--- config.mk ---
export PLATFORM = asap7
export DESIGN_NAME = srf05_ranger_flat
export DESIGN_NICKNAME = d
export VERILOG_FILES = /design/src/rtl/srf05_ranger_if.sv /design/src/rtl/srf05_ranger.sv /design/src/flat_wrapper.sv
export SDC_FILE = /design/constraint.sdc
export NUM_CORES = 1
export LEC_CHECK = 0
export ABC_AREA = 1
export BUFFER_PORTS_ARGS = -buffer_cell BUFx2_ASAP7_75t_R
export CORE_ASPECT_RATIO = 2
export CORE_MARGIN = 1
export CORE_UTILIZATION = 60
export CORNER = WC
export CTS_BUF_LIST = BUFx16f_ASAP7_75t_R
export DETAILED_ROUTE_END_ITERATION = 8
export MAX_ROUTING_LAYER = M5
export PLACE_DENSITY = 0.76
export SLEW_MARGIN = 20
export SYNTH_ARGS = -nofsm -noshare
export SYNTH_HDL_FRONTEND = slang
export SYNTH_SLANG_ARGS = --single-unit
--- constraint.sdc ---
# times in ps, capacitances in fF
create_clock -name clock -period 560 [get_ports clock]
set_input_delay 112 -clock clock [delete_from_list [all_inputs] [get_ports clock]]
set_output_delay 112 -clock clock [all_outputs]
set_load 5 [all_outputs]
--- src/rtl/srf05_ranger_if.sv ---
// Signal bundle between the SRF05 ranger, the sensor pins and the flight-control consumer.
// The ranger itself connects through the slave modport.
interface srf05_ranger_if;
  logic        start;
  logic        echo;
  logic        trigger;
  logic [14:0] distance;
  logic        new_data;
  logic        out_of_range;
  logic        timeout;
  logic        error;
  logic        busy;

  modport master (
    output start, echo,
    input  trigger, distance, new_data, out_of_range, timeout, error, busy
  );

  modport slave (
    input  start, echo,
    output trigger, distance, new_data, out_of_range, timeout, error, busy
  );
endinterface

--- src/rtl/srf05_ranger.sv ---
// SRF05 ultrasonic ranger: triggers the sensor, times the echo in microseconds and
// publishes distance with new_data / out_of_range / timeout strobes and a persistent error flag.
module srf05_ranger #(
  parameter int CLK_FREQ_MHZ = 50,
  parameter int TRIG_US      = 12,
  parameter int ECHO_WAIT_US = 2000,
  parameter int ECHO_MAX_US  = 30000,
  parameter int CYCLE_US     = 50000,
  parameter int MISS_LIMIT   = 3
) (
  input logic           clock,
  input logic           reset,
  srf05_ranger_if.slave bus
);

  localparam int PW = (CLK_FREQ_MHZ > 1) ? $clog2(CLK_FREQ_MHZ) : 1;
  localparam int MW = $clog2(MISS_LIMIT + 1);

  localparam logic [PW-1:0] PRESC_TC   = PW'(CLK_FREQ_MHZ - 1);
  localparam logic [15:0]   TRIG_LAST  = 16'(TRIG_US - 1);
  localparam logic [15:0]   WAIT_LAST  = 16'(ECHO_WAIT_US - 1);
  localparam logic [15:0]   ECHO_MAX   = 16'(ECHO_MAX_US);
  localparam logic [15:0]   CYCLE_LEN  = 16'(CYCLE_US);
  localparam logic [15:0]   CYCLE_LAST = 16'(CYCLE_US - 1);
  localparam logic [MW-1:0] MISS_MAX   = MW'(MISS_LIMIT);

  typedef enum logic [2:0] {IDLE, TRIGGER, WAIT_ECHO, MEASURE, HOLDOFF} state_t;

  state_t        state;
  logic          echo_meta;
  logic          echo_s;
  logic [PW-1:0] presc;
  logic [PW-1:0] cyc_presc;
  logic [15:0]   phase_us;
  logic [15:0]   cycle_us;
  logic [MW-1:0] miss_cnt;
  logic          trigger;
  logic [14:0]   distance;
  logic          new_data;
  logic          out_of_range;
  logic          timeout;
  logic          error;
  logic          busy;

  logic us_tick;
  logic cyc_tick;
  logic cycle_done;
  logic go_trigger;

  assign bus.trigger      = trigger;
  assign bus.distance     = distance;
  assign bus.new_data     = new_data;
  assign bus.out_of_range = out_of_range;
  assign bus.timeout      = timeout;
  assign bus.error        = error;
  assign bus.busy         = busy;

  assign us_tick  = (presc == PRESC_TC);
  assign cyc_tick = (cyc_presc == PRESC_TC);

  // The period timer has its own prescaler so the restart at MEASURE entry cannot
  // stretch the trigger-to-trigger interval; it expires on the tick that completes CYCLE_US.
  assign cycle_done = (cycle_us >= CYCLE_LEN) || (cyc_tick && (cycle_us == CYCLE_LAST));
  assign go_trigger = bus.start && ((state == IDLE) || ((state == HOLDOFF) && cycle_done));

  always_ff @(posedge clock or posedge reset) begin
    if (reset) begin
      echo_meta <= 1'b0;
      echo_s    <= 1'b0;
    end else begin
      echo_meta <= bus.echo;
      echo_s    <= echo_meta;
    end
  end

  always_ff @(posedge clock or posedge reset) begin
    if (reset) begin
      state        <= IDLE;
      presc        <= '0;
      cyc_presc    <= '0;
      phase_us     <= '0;
      cycle_us     <= '0;
      miss_cnt     <= '0;
      trigger      <= 1'b0;
      distance     <= '0;
      new_data     <= 1'b0;
      out_of_range <= 1'b0;
      timeout      <= 1'b0;
      error        <= 1'b0;
      busy         <= 1'b0;
    end else begin
      new_data     <= 1'b0;
      out_of_range <= 1'b0;
      timeout      <= 1'b0;
      error        <= (miss_cnt == MISS_MAX);

      if (state == IDLE) begin
        presc     <= '0;
        cyc_presc <= '0;
      end else begin
        presc     <= us_tick ? '0 : presc + 1'b1;
        cyc_presc <= cyc_tick ? '0 : cyc_presc + 1'b1;
        if (cyc_tick && (cycle_us != 16'hFFFF)) cycle_us <= cycle_us + 1'b1;
        if (us_tick && (phase_us != 16'hFFFF)) phase_us <= phase_us + 1'b1;
      end

      // Timed exits fire on the tick that would make phase_us reach its limit,
      // so trigger width and echo wait are exact multiples of a microsecond.
      case (state)
        IDLE: ;
        TRIGGER: begin
          if (us_tick && (phase_us == TRIG_LAST)) begin
            state    <= WAIT_ECHO;
            trigger  <= 1'b0;
            phase_us <= '0;
          end
        end
        WAIT_ECHO: begin
          if (echo_s) begin
            state    <= MEASURE;
            presc    <= '0;
            phase_us <= '0;
          end else if (us_tick && (phase_us == WAIT_LAST)) begin
            state    <= HOLDOFF;
            timeout  <= 1'b1;
            phase_us <= '0;
            if (miss_cnt != MISS_MAX) miss_cnt <= miss_cnt + 1'b1;
          end
        end
        MEASURE: begin
          if (!echo_s) begin
            state    <= HOLDOFF;
            distance <= phase_us[14:0];
            new_data <= 1'b1;
            miss_cnt <= '0;
            phase_us <= '0;
          end else if (phase_us == ECHO_MAX) begin
            state        <= HOLDOFF;
            distance     <= ECHO_MAX[14:0];
            new_data     <= 1'b1;
            out_of_range <= 1'b1;
            miss_cnt     <= '0;
            phase_us     <= '0;
          end
        end
        HOLDOFF: begin
          if (cycle_done && !bus.start) begin
            state    <= IDLE;
            busy     <= 1'b0;
            phase_us <= '0;
          end
        end
        default: state <= IDLE;
      endcase

      if (go_trigger) begin
        state     <= TRIGGER;
        trigger   <= 1'b1;
        busy      <= 1'b1;
        presc     <= '0;
        cyc_presc <= '0;
        cycle_us  <= '0;
        phase_us  <= '0;
      end
    end
  end

endmodule

--- src/flat_wrapper.sv ---
// flat-port wrapper written by rule: the top's interface ports become plain ports
module srf05_ranger_flat 
#(
  parameter int CLK_FREQ_MHZ = 50,
  parameter int TRIG_US      = 12,
  parameter int ECHO_WAIT_US = 2000,
  parameter int ECHO_MAX_US  = 30000,
  parameter int CYCLE_US     = 50000,
  parameter int MISS_LIMIT   = 3
)
  (clock, reset, bus_start, bus_echo, bus_trigger, bus_distance, bus_new_data, bus_out_of_range, bus_timeout, bus_error, bus_busy);
  srf05_ranger_if bus_i ();
  input logic clock;
  input logic reset;
  input wire logic [$bits(bus_i.start)-1:0] bus_start;
  input wire logic [$bits(bus_i.echo)-1:0] bus_echo;
  output wire logic [$bits(bus_i.trigger)-1:0] bus_trigger;
  output wire logic [$bits(bus_i.distance)-1:0] bus_distance;
  output wire logic [$bits(bus_i.new_data)-1:0] bus_new_data;
  output wire logic [$bits(bus_i.out_of_range)-1:0] bus_out_of_range;
  output wire logic [$bits(bus_i.timeout)-1:0] bus_timeout;
  output wire logic [$bits(bus_i.error)-1:0] bus_error;
  output wire logic [$bits(bus_i.busy)-1:0] bus_busy;
  assign bus_i.start = bus_start;
  assign bus_i.echo = bus_echo;
  assign bus_trigger = bus_i.trigger;
  assign bus_distance = bus_i.distance;
  assign bus_new_data = bus_i.new_data;
  assign bus_out_of_range = bus_i.out_of_range;
  assign bus_timeout = bus_i.timeout;
  assign bus_error = bus_i.error;
  assign bus_busy = bus_i.busy;
  srf05_ranger #(.CLK_FREQ_MHZ(CLK_FREQ_MHZ), .TRIG_US(TRIG_US), .ECHO_WAIT_US(ECHO_WAIT_US), .ECHO_MAX_US(ECHO_MAX_US), .CYCLE_US(CYCLE_US), .MISS_LIMIT(MISS_LIMIT)) u_core (.clock(clock), .reset(reset), .bus(bus_i));
endmodule
==> results of run 1 <==
worst max-delay path, cell delays in order (launching register included):
cell         delay (ps)
DFFASRHQNx1         107
NOR2x2               44
NAND3x2              47
INVx2                24
NAND2x2              20
NOR2x1               21
OAI21x1              25
AOI21x1              55
INVx4                39
OAI21x1              26
BUFx6f               49
AOI21x1              29
flip-flops by register name, indices dropped and copies added, names as in the netlist, 2 cells and up:
| name | flops |
|---|---|
| u_core.state | 3 |
| u_core.presc | 6 |
| u_core.miss_cnt | 2 |
| u_core.bus.distance | 15 |
| u_core.cyc_presc | 6 |
| u_core.cycle_us | 16 |
| u_core.phase_us | 16 |
layout by cell type, fill, tap and decap left out, types with 9 or more instances in the layout:
master / count
AO21x1: 20
NOR2x2: 10
BUFx16f: 9
AOI21x1: 30
AND3x1: 12
AND2x2: 10
DFFASRHQNx1: 72
TIEHIx1: 72
NOR2x1: 73
OAI21x1: 20
NAND2x1: 71
XOR2x2: 19
BUFx2: 40
INVx1: 77
power by group:
group          total, mW  internal [mW]  switching [mW]  leakage [nW]
Combinational      0.195         0.0698           0.125           582
Sequential         0.131          0.113          0.0184           143
Clock              0.145         0.0907          0.0543          72.8
Total              0.471          0.273           0.197           798
cell type report:
class | instances | area, sq um
tie cells | 72 | 3.15
multi-input cells | 319 | 34.1
fillers | 560 | 29.7
clock buffers | 9 | 2.89
well taps | 108 | 3.15
inverters | 81 | 3.65
repair buffers | 44 | 3.38
clock inverters | 7 | 0.583
flip-flops and latches | 72 | 27.3
routing by layer:
metal  up-vias  track usage, %
M7           -               -
M6           0               -
M5           0            3.27
M4          33            1.32
M3         138            25.6
M2        2313            16.2
M1        1658               -
how the worst min path moves through the flow:
| stage | from | endpoint | slack [ps] | cells after the start |
|---|---|---|---|---|
| after detailed placement | u_core.echo_meta$_DFF_PP0_ | u_core.echo_s$_DFF_PP0_ | 70 | 1 |
| final | bus_echo | u_core.echo_meta$_DFF_PP0_ | 49 | 1 |
| after global placement | u_core.echo_meta$_DFF_PP0_ | u_core.echo_s$_DFF_PP0_ | 68 | 1 |
| after global routing | bus_echo | u_core.echo_meta$_DFF_PP0_ | 46 | 1 |
| after CTS | bus_echo | u_core.echo_meta$_DFF_PP0_ | 47 | 1 |
| after floorplan | u_core.echo_meta$_DFF_PP0_ | u_core.echo_s$_DFF_PP0_ | 67 | 1 |
cell families (layout without fill, tap and decap cells):
logic type / after synthesis / after routing / share of synthesized area, %
buffers and inverters: 99 / 141 / 7.75
AND/OR/NAND/NOR: 209 / 209 / 30.7
flip-flops: 72 / 72 / 41.0
AO/OA/AOI/OAI: 84 / 84 / 14.3
XOR/XNOR: 26 / 26 / 6.26
other: 1 / 72 / 0.0657
==> results.cfg, run 1 <==
[setup_path]
crit_type = reg2reg
arrival_ps = 562
startpoint_type = flop
timing.rr.start = u_core.cycle_us[0]$_DFFE_PP0P_
critPathLaunch = u_core.cycle_us[0]$_DFFE_PP0P_
required_ps = 590
path_max_fanout = 16
endpoint = u_core.phase_us[7]$_DFF_PP0_
r2r_setup_slack_ps = 29
worstSetupEndpointType = flop
worstRegToRegCells = 11
r2r-end = u_core.phase_us[7]$_DFF_PP0_

[power]
p_leak_nw = 798
peakVddDrop_mv = 2.58
p_per_area_nw_per_um2 = 6030
power_mw = 0.471

[cells_and_area]
final_nets = 603
syn2layout_area_growth_pct = 17.4
diodes = 0
finalInstanceArea_sq_um = 78.2
final_cells = 712
drive_gt1_share_pct = 19.9
finish.utilization_pct = 72.5

[cts]
cts_buffers = 9
cts_hold_buffers = 0
cts_tree = built
cts_sinks = 72
path_clk_slew_ps = 16
cts_root_buf = BUFx16f
postCtsSetupBuffers = 0
cts_resized = 0
cts_max_path_buffers = 2
insertion_delay_ps = 66
cts-htree-levels = 3

[detailed_routing]
top_layer_used = M5
vias = 4142
drt_iter0_markers = 51
wl_per_cell_um = 1.68
remaining_drc_errors = 0
antenna_left = 0
firstDrtPassIters = 3
m4WireLength_um = 48
wl_mm = 1.20
vias_per_cell = 5.82
m2_length_um = 340
dr_wl_m3_um = 772

[floorplanning]
die_area_sq_um = 160
ioPinCount = 25
die_w_um = 9.45
start_util_pct = 61.7
core_area_sq_um = 108
fp.dieH_um = 16.9
rows = 54

[sta]
slew_headroom_pct = 40.3
period_share_pct = 94.9
worst_slack_ps = 28.6
rsz0062_at_grt = no
setup_viol = 0
fmax_mhz = 1880
worstMarginPinSlew_ps = 191
worst_clock_skew_ps = 5.43
hold_viol = 0
slew_violations = 0
fin_tns_setup_ps = 0
fin_crit_ps = 531
whs_ps = 48.5

[global_route]
grt_pass1_wl_mm = 1.97
grt_max_degree = 38
grt-ovfl-total = 0
grt_usage_pct = 12.8
grt_pass1_vias = 4280

[synthesis]
netlist_area_sq_um = 66.6
yosys-top-cells-area = DFFASRHQNx1, NOR2x1, NAND2x1
synth.most_common_cell = INVx1
yosysSeqAreaShare_pct = 41.0
syn_inst = 491
synthArstFlopShare_pct = 100
syn_area_per_cell_sq_um = 0.136
synthTopCellsByCount = INVx1, NOR2x1, DFFASRHQNx1, NAND2x1, AOI21x1
synth_top_area_cell = DFFASRHQNx1
ys_seq_elements = 72
ys_types = 29
yosysWarnings = 1
synth.top_cell.area_share_pct = 41.0
yosys_most_used_dff = DFFASRHQNx1

[place]
dpl.hpwl_um = 954
place_ws_ps = 31.7
io_buffers = 24
place_congestion = 0.661
place_area_sq_um = 74.7
placed_cells = 696

[status]
outcome = finished clean

[worst_hold_path]
min_path_type = in2reg

[flow_run]
max-cap-violations = 0
Note: power is estimated with default switching activity, not from simulation.
==> run 2, diff against run 1 <==
Settings changed: CORE_UTILIZATION 60 to 62, PLACE_DENSITY 0.76 to 0.78.
==> run 2 against run 1 <==
Non-clock buffer count up 3. Critical endpoint is now u_core.cycle_us[13]$_DFFE_PP0P_. Combinational power about the same. Largest cell class unchanged. Clock skew up 0.094 ps. Via count up 0.75%. First-iteration DRC count down 18%. Highest routed layer unchanged.
==> results.cfg, run 2 (synthesized netlist as in run 1, its figures left out) <==
[detailed_routing]
vias = 4173
wl_per_cell_um = 1.63
m2_length_um = 329
wl_mm = 1.16
firstDrtPassIters = 4
vias_per_cell = 5.85
remaining_drc_errors = 0
dr_wl_m3_um = 743
antenna_left = 0
top_layer_used = M5
drt_iter0_markers = 42
m4WireLength_um = 46

[setup_path]
timing.rr.start = u_core.cycle_us[0]$_DFFE_PP0P_
crit_type = reg2reg
critPathLaunch = u_core.cycle_us[0]$_DFFE_PP0P_
crit_path_top_delay_cell = DFFASRHQNx1
required_ps = 591
path_max_fanout = 12
startpoint_type = flop
worstSetupEndpointType = flop
slowest_delay_ps = 107
arrival_ps = 544
crit_chain = NOR2x2 -> NAND3x2 -> INVx2 -> NAND2x2 -> NOR2x1 -> OAI21x1 -> AOI21x1 -> INVx4 -> BUFx3 -> NAND3x1 -> NAND2x1

[global_route]
grt_pass1_vias = 4190
grt-ovfl-total = 0
grt_pass1_wl_mm = 1.91
grt_usage_pct = 12.6
grt_max_degree = 47

[cells_and_area]
finish.utilization_pct = 75.0
finalInstanceArea_sq_um = 78.2
mostFrequentLayoutCell = INVx1
final_cell_mix = INVx1, NOR2x1, DFFASRHQNx1, TIEHIx1, NAND2x1
final_nets = 606
diodes = 0
n_fill_cell = 521
syn2layout_area_growth_pct = 17.5
multi_input_area_sq_um = 34.1
final_cells = 713
reg_top3 = u_core.cycle_us x16, u_core.phase_us x16, u_core.bus.distance x15
seq_area_sq_um = 27.3
drive_gt1_share_pct = 20.1

[worst_hold_path]
min_path_type = in2reg
hp-start = bus_echo

[floorplanning]
die_w_um = 9.33
fp.dieH_um = 16.7
core_area_sq_um = 104
start_util_pct = 63.8
rows = 53
die_area_sq_um = 155
ioPinCount = 25

[sta]
worst_clock_skew_ps = 5.52
worstMarginPinSlew_ps = 222
fin_tns_setup_ps = 0
fmax_mhz = 1950
rsz0062_at_grt = no
fin_crit_ps = 514
setup_viol = 0
slew_violations = 0
period_share_pct = 91.7
whs_ps = 47.8
worst_slack_ps = 46.4
slew_headroom_pct = 30.6
hold_viol = 0

[place]
place_ws_ps = 42.3
place_congestion = 0.639
place_area_sq_um = 74.9
dpl.hpwl_um = 936
io_buffers = 24
placed_cells = 697

[power]
p_leak_nw = 799
clkPwrFrac_pct = 30.2
power_mw = 0.469
p_sw_mw = 0.195
p_per_area_nw_per_um2 = 6000
pwr-share-comb_pct = 42.0
seq_power_share_pct = 27.8
power_switching_share_pct = 41.6
p_int_mw = 0.273
peakVddDrop_mv = 2.64

[cts]
cts_hold_buffers = 0
cts_sinks = 72
cts_root_buf = BUFx16f
insertion_delay_ps = 66
postCtsSetupBuffers = 0
cts_max_path_buffers = 2
cts_tree = built
cts-htree-levels = 3
cts_resized = 0
cts_buffers = 9
path_clk_slew_ps = 16

[status]
outcome = finished clean

[flow_run]
max-cap-violations = 0
run 2: cell types whose count changed in the layout (fill, tap and decap cells not counted):
cell,before,now
BUFx2,40,44
INVx1,77,78
INVx2,3,4
INVx3,3,4
INVx4,3,1
BUFx3,2,1
INVx5,2,1
run 2: power by group through the flow:
stage | sequential [mW] | clock, mW | combinational, mW
after floorplan | 0.132 | 0 | 0.174
after global placement | 0.132 | 0 | 0.195
after global routing | 0.132 | 0.147 | 0.206
final | 0.130 | 0.142 | 0.197
after CTS | 0.131 | 0.142 | 0.198
after detailed placement | 0.132 | 0 | 0.197
run 2: critical path, delay by kind of cell (launching register included):
kind / cells / cell delay (ps)
buffers and inverters: 3 / 105
and+or+nand+nor: 6 / 187
AOI/OAI and AO/OA: 2 / 75
DFF: 1 / 107
run 2: final cells by class:
type | count | area share [%]
tie | 72 | 4.03
clock buffer | 9 | 3.69
timing repair buffer | 47 | 4.59
sequential | 72 | 34.9
multi-input combinational | 319 | 43.6
inverter | 81 | 4.66
clock inverter | 7 | 0.615
tap | 106 | 3.95
run 2: worst paths after layout:
| kind | cells after the start | slack (ps) | to |
|---|---|---|---|
| max | 11 | 46 | u_core.cycle_us[13]$_DFFE_PP0P_ |
| min | 1 | 48 | u_core.echo_meta$_DFF_PP0_ |
| max reg2reg | 11 | 46 | u_core.cycle_us[13]$_DFFE_PP0P_ |
| min reg2reg | 1 | 71 | u_core.echo_s$_DFF_PP0_ |
| max in group asynchronous | 3 | 317 | u_core.echo_s$_DFF_PP0_ |
| min in group asynchronous | 2 | 100 | u_core.cyc_presc[3]$_DFF_PP0_ |
run 2: routing by layer:
metal | track usage, % | vias up
M1 | - | 1664
M2 | 15.9 | 2303
M3 | 25.2 | 169
M4 | 1.34 | 37
M5 | 3.29 | 0
M6 | - | 0
M7 | - | -
==> run 3, diff against run 2 <==
Settings changed: CORE_ASPECT_RATIO 2 to 0.5, CORE_UTILIZATION 62 to 30, PLACE_DENSITY 0.78 to 0.43.
==> run 3 against run 2 <==
Global-route usage shrank 5.4 points. Final cell count down 3.5%. Sequential power barely moved. Setup slack got worse by 2.1 ps. Combinational power about the same. Critical path depth is the same. Register-to-register slack got worse by 2 ps. Hold slack improved by 0.093 ps. Non-clock buffer count up 5. Highest routed layer unchanged.
==> results.cfg, run 3 (synthesized netlist as in run 1, its figures left out) <==
[status]
outcome = finished clean

[setup_path]
crit_chain = NOR2x2 -> NAND3x2 -> INVx2 -> NAND2x2 -> NOR2x1 -> OAI21x1 -> AOI21x1 -> INVx4 -> OAI21x1 -> BUFx6f -> AOI21x1
startpoint_type = flop
arrival_ps = 547
required_ps = 592
crit_type = reg2reg
slowest_delay_ps = 106
crit_path_top_delay_cell = DFFASRHQNx1
path_max_fanout = 16
worstSetupEndpointType = flop

[detailed_routing]
m4WireLength_um = 37
wl_mm = 1.20
m2_length_um = 556
dr_wl_m3_um = 568
vias_per_cell = 6.02
drt_iter0_markers = 60
remaining_drc_errors = 0
vias = 4143
antenna_left = 0
firstDrtPassIters = 4
wl_per_cell_um = 1.74

[cells_and_area]
diodes = 0
mostFrequentLayoutCell = INVx1
syn2layout_area_growth_pct = 16.7
final_cell_mix = INVx1, NOR2x1, DFFASRHQNx1, TIEHIx1, NAND2x1
final_nets = 611
multi_input_area_sq_um = 34.1
drive_gt1_share_pct = 20.8
finalInstanceArea_sq_um = 77.7
n_fill_cell = 1127
finish.utilization_pct = 36.1
reg_top3 = u_core.cycle_us x16, u_core.phase_us x16, u_core.bus.distance x15
seq_area_sq_um = 27.3
final_cells = 688

[place]
place_ws_ps = 42.5
place_area_sq_um = 74.3
io_buffers = 24
place_congestion = 0.570
dpl.hpwl_um = 910
placed_cells = 672

[sta]
hold_viol = 0
worstMarginPinSlew_ps = 221
fin_crit_ps = 516
fin_tns_setup_ps = 0
rsz0062_at_grt = no
setup_viol = 0
worst_slack_ps = 44.3
worst_clock_skew_ps = 4.61
slew_violations = 0
fmax_mhz = 1940
slew_headroom_pct = 30.8
period_share_pct = 92.1

[cts]
postCtsSetupBuffers = 0
cts_max_path_buffers = 2
cts_hold_buffers = 0
cts_root_buf = BUFx16f
cts_buffers = 9
path_clk_slew_ps = 15
cts_tree = built
cts-htree-levels = 3
insertion_delay_ps = 67
cts_resized = 0
cts_sinks = 72

[floorplanning]
die_area_sq_um = 289
start_util_pct = 30.9
fp.dieH_um = 12.5
ioPinCount = 25
rows = 38
die_w_um = 23.1
core_area_sq_um = 216

[global_route]
grt_pass1_wl_mm = 1.99
use_m2_pct = 12.7
m4_usage_pct = 1.86
grt-busiest-layer = M2
grt_util_m3_pct = 10.8
grt_usage_pct = 7.20
grt_max_degree = 45
grt-ovfl-total = 0
grt_pass1_vias = 4062

[power]
peakVddDrop_mv = 2.86
p_leak_nw = 808
p_per_area_nw_per_um2 = 6050

[flow_run]
max-cap-violations = 0

[worst_hold_path]
min_path_type = in2reg
==> run 3: layout make-up <==
type                    count  share of cell area (%)
clock buffers               9                    3.71
clock inverters             7                   0.638
inverters                  81                    4.69
multi-input cells         319                    43.9
flip-flops and latches     72                    35.1
well taps                  76                    2.85
tie cells                  72                    4.05
repair buffers             52                    5.08
==> run 3: worst max-delay path: cells and delay by family (launching register included) <==
kind | cells | cell delay [ps]
buffers and inverters | 3 | 108
AO/OA/AOI/OAI | 4 | 122
AND/OR/NAND/NOR | 4 | 134
flip-flops | 1 | 106
==> run 3: worst paths after layout <==
path                                                 from  depth (start not counted)                            to  slack [ps]
setup / recovery           u_core.cycle_us[0]$_DFFE_PP0P_                         11  u_core.phase_us[7]$_DFF_PP0_          44
hold / removal                                   bus_echo                          1    u_core.echo_meta$_DFF_PP0_          48
setup reg to reg           u_core.cycle_us[0]$_DFFE_PP0P_                         11  u_core.phase_us[7]$_DFF_PP0_          44
hold reg to reg                u_core.echo_meta$_DFF_PP0_                          1       u_core.echo_s$_DFF_PP0_          68
max in group asynchronous                           reset                          3  u_core.phase_us[4]$_DFF_PP0_         322
min in group asynchronous                           reset                          2       u_core.echo_s$_DFF_PP0_          99
==> run 3: stage by stage <==
| step | total power [mW] | hold slack [ps] |
|---|---|---|
| after floorplan | 0.306 | 67.2 |
| after global placement | 0.331 | 67.2 |
| after detailed placement | 0.330 | 68.3 |
| after CTS | 0.476 | 39.7 |
| after global routing | 0.493 | 42.2 |
| final | 0.470 | 47.9 |
==> run 3: report_power, final <==
part / internal (mW) / switching, mW
registers: 0.113 / 0.0174
clock network: 0.0897 / 0.0537
logic: 0.0720 / 0.124
total: 0.274 / 0.195
==> run 3: per-layer routing <==
layer  vias up  share of wire, %
M7           -                 0
M6           0                 0
M5           0               2.9
M4          30               3.1
M3          70                47
M2        2369                46
M1        1674                 -
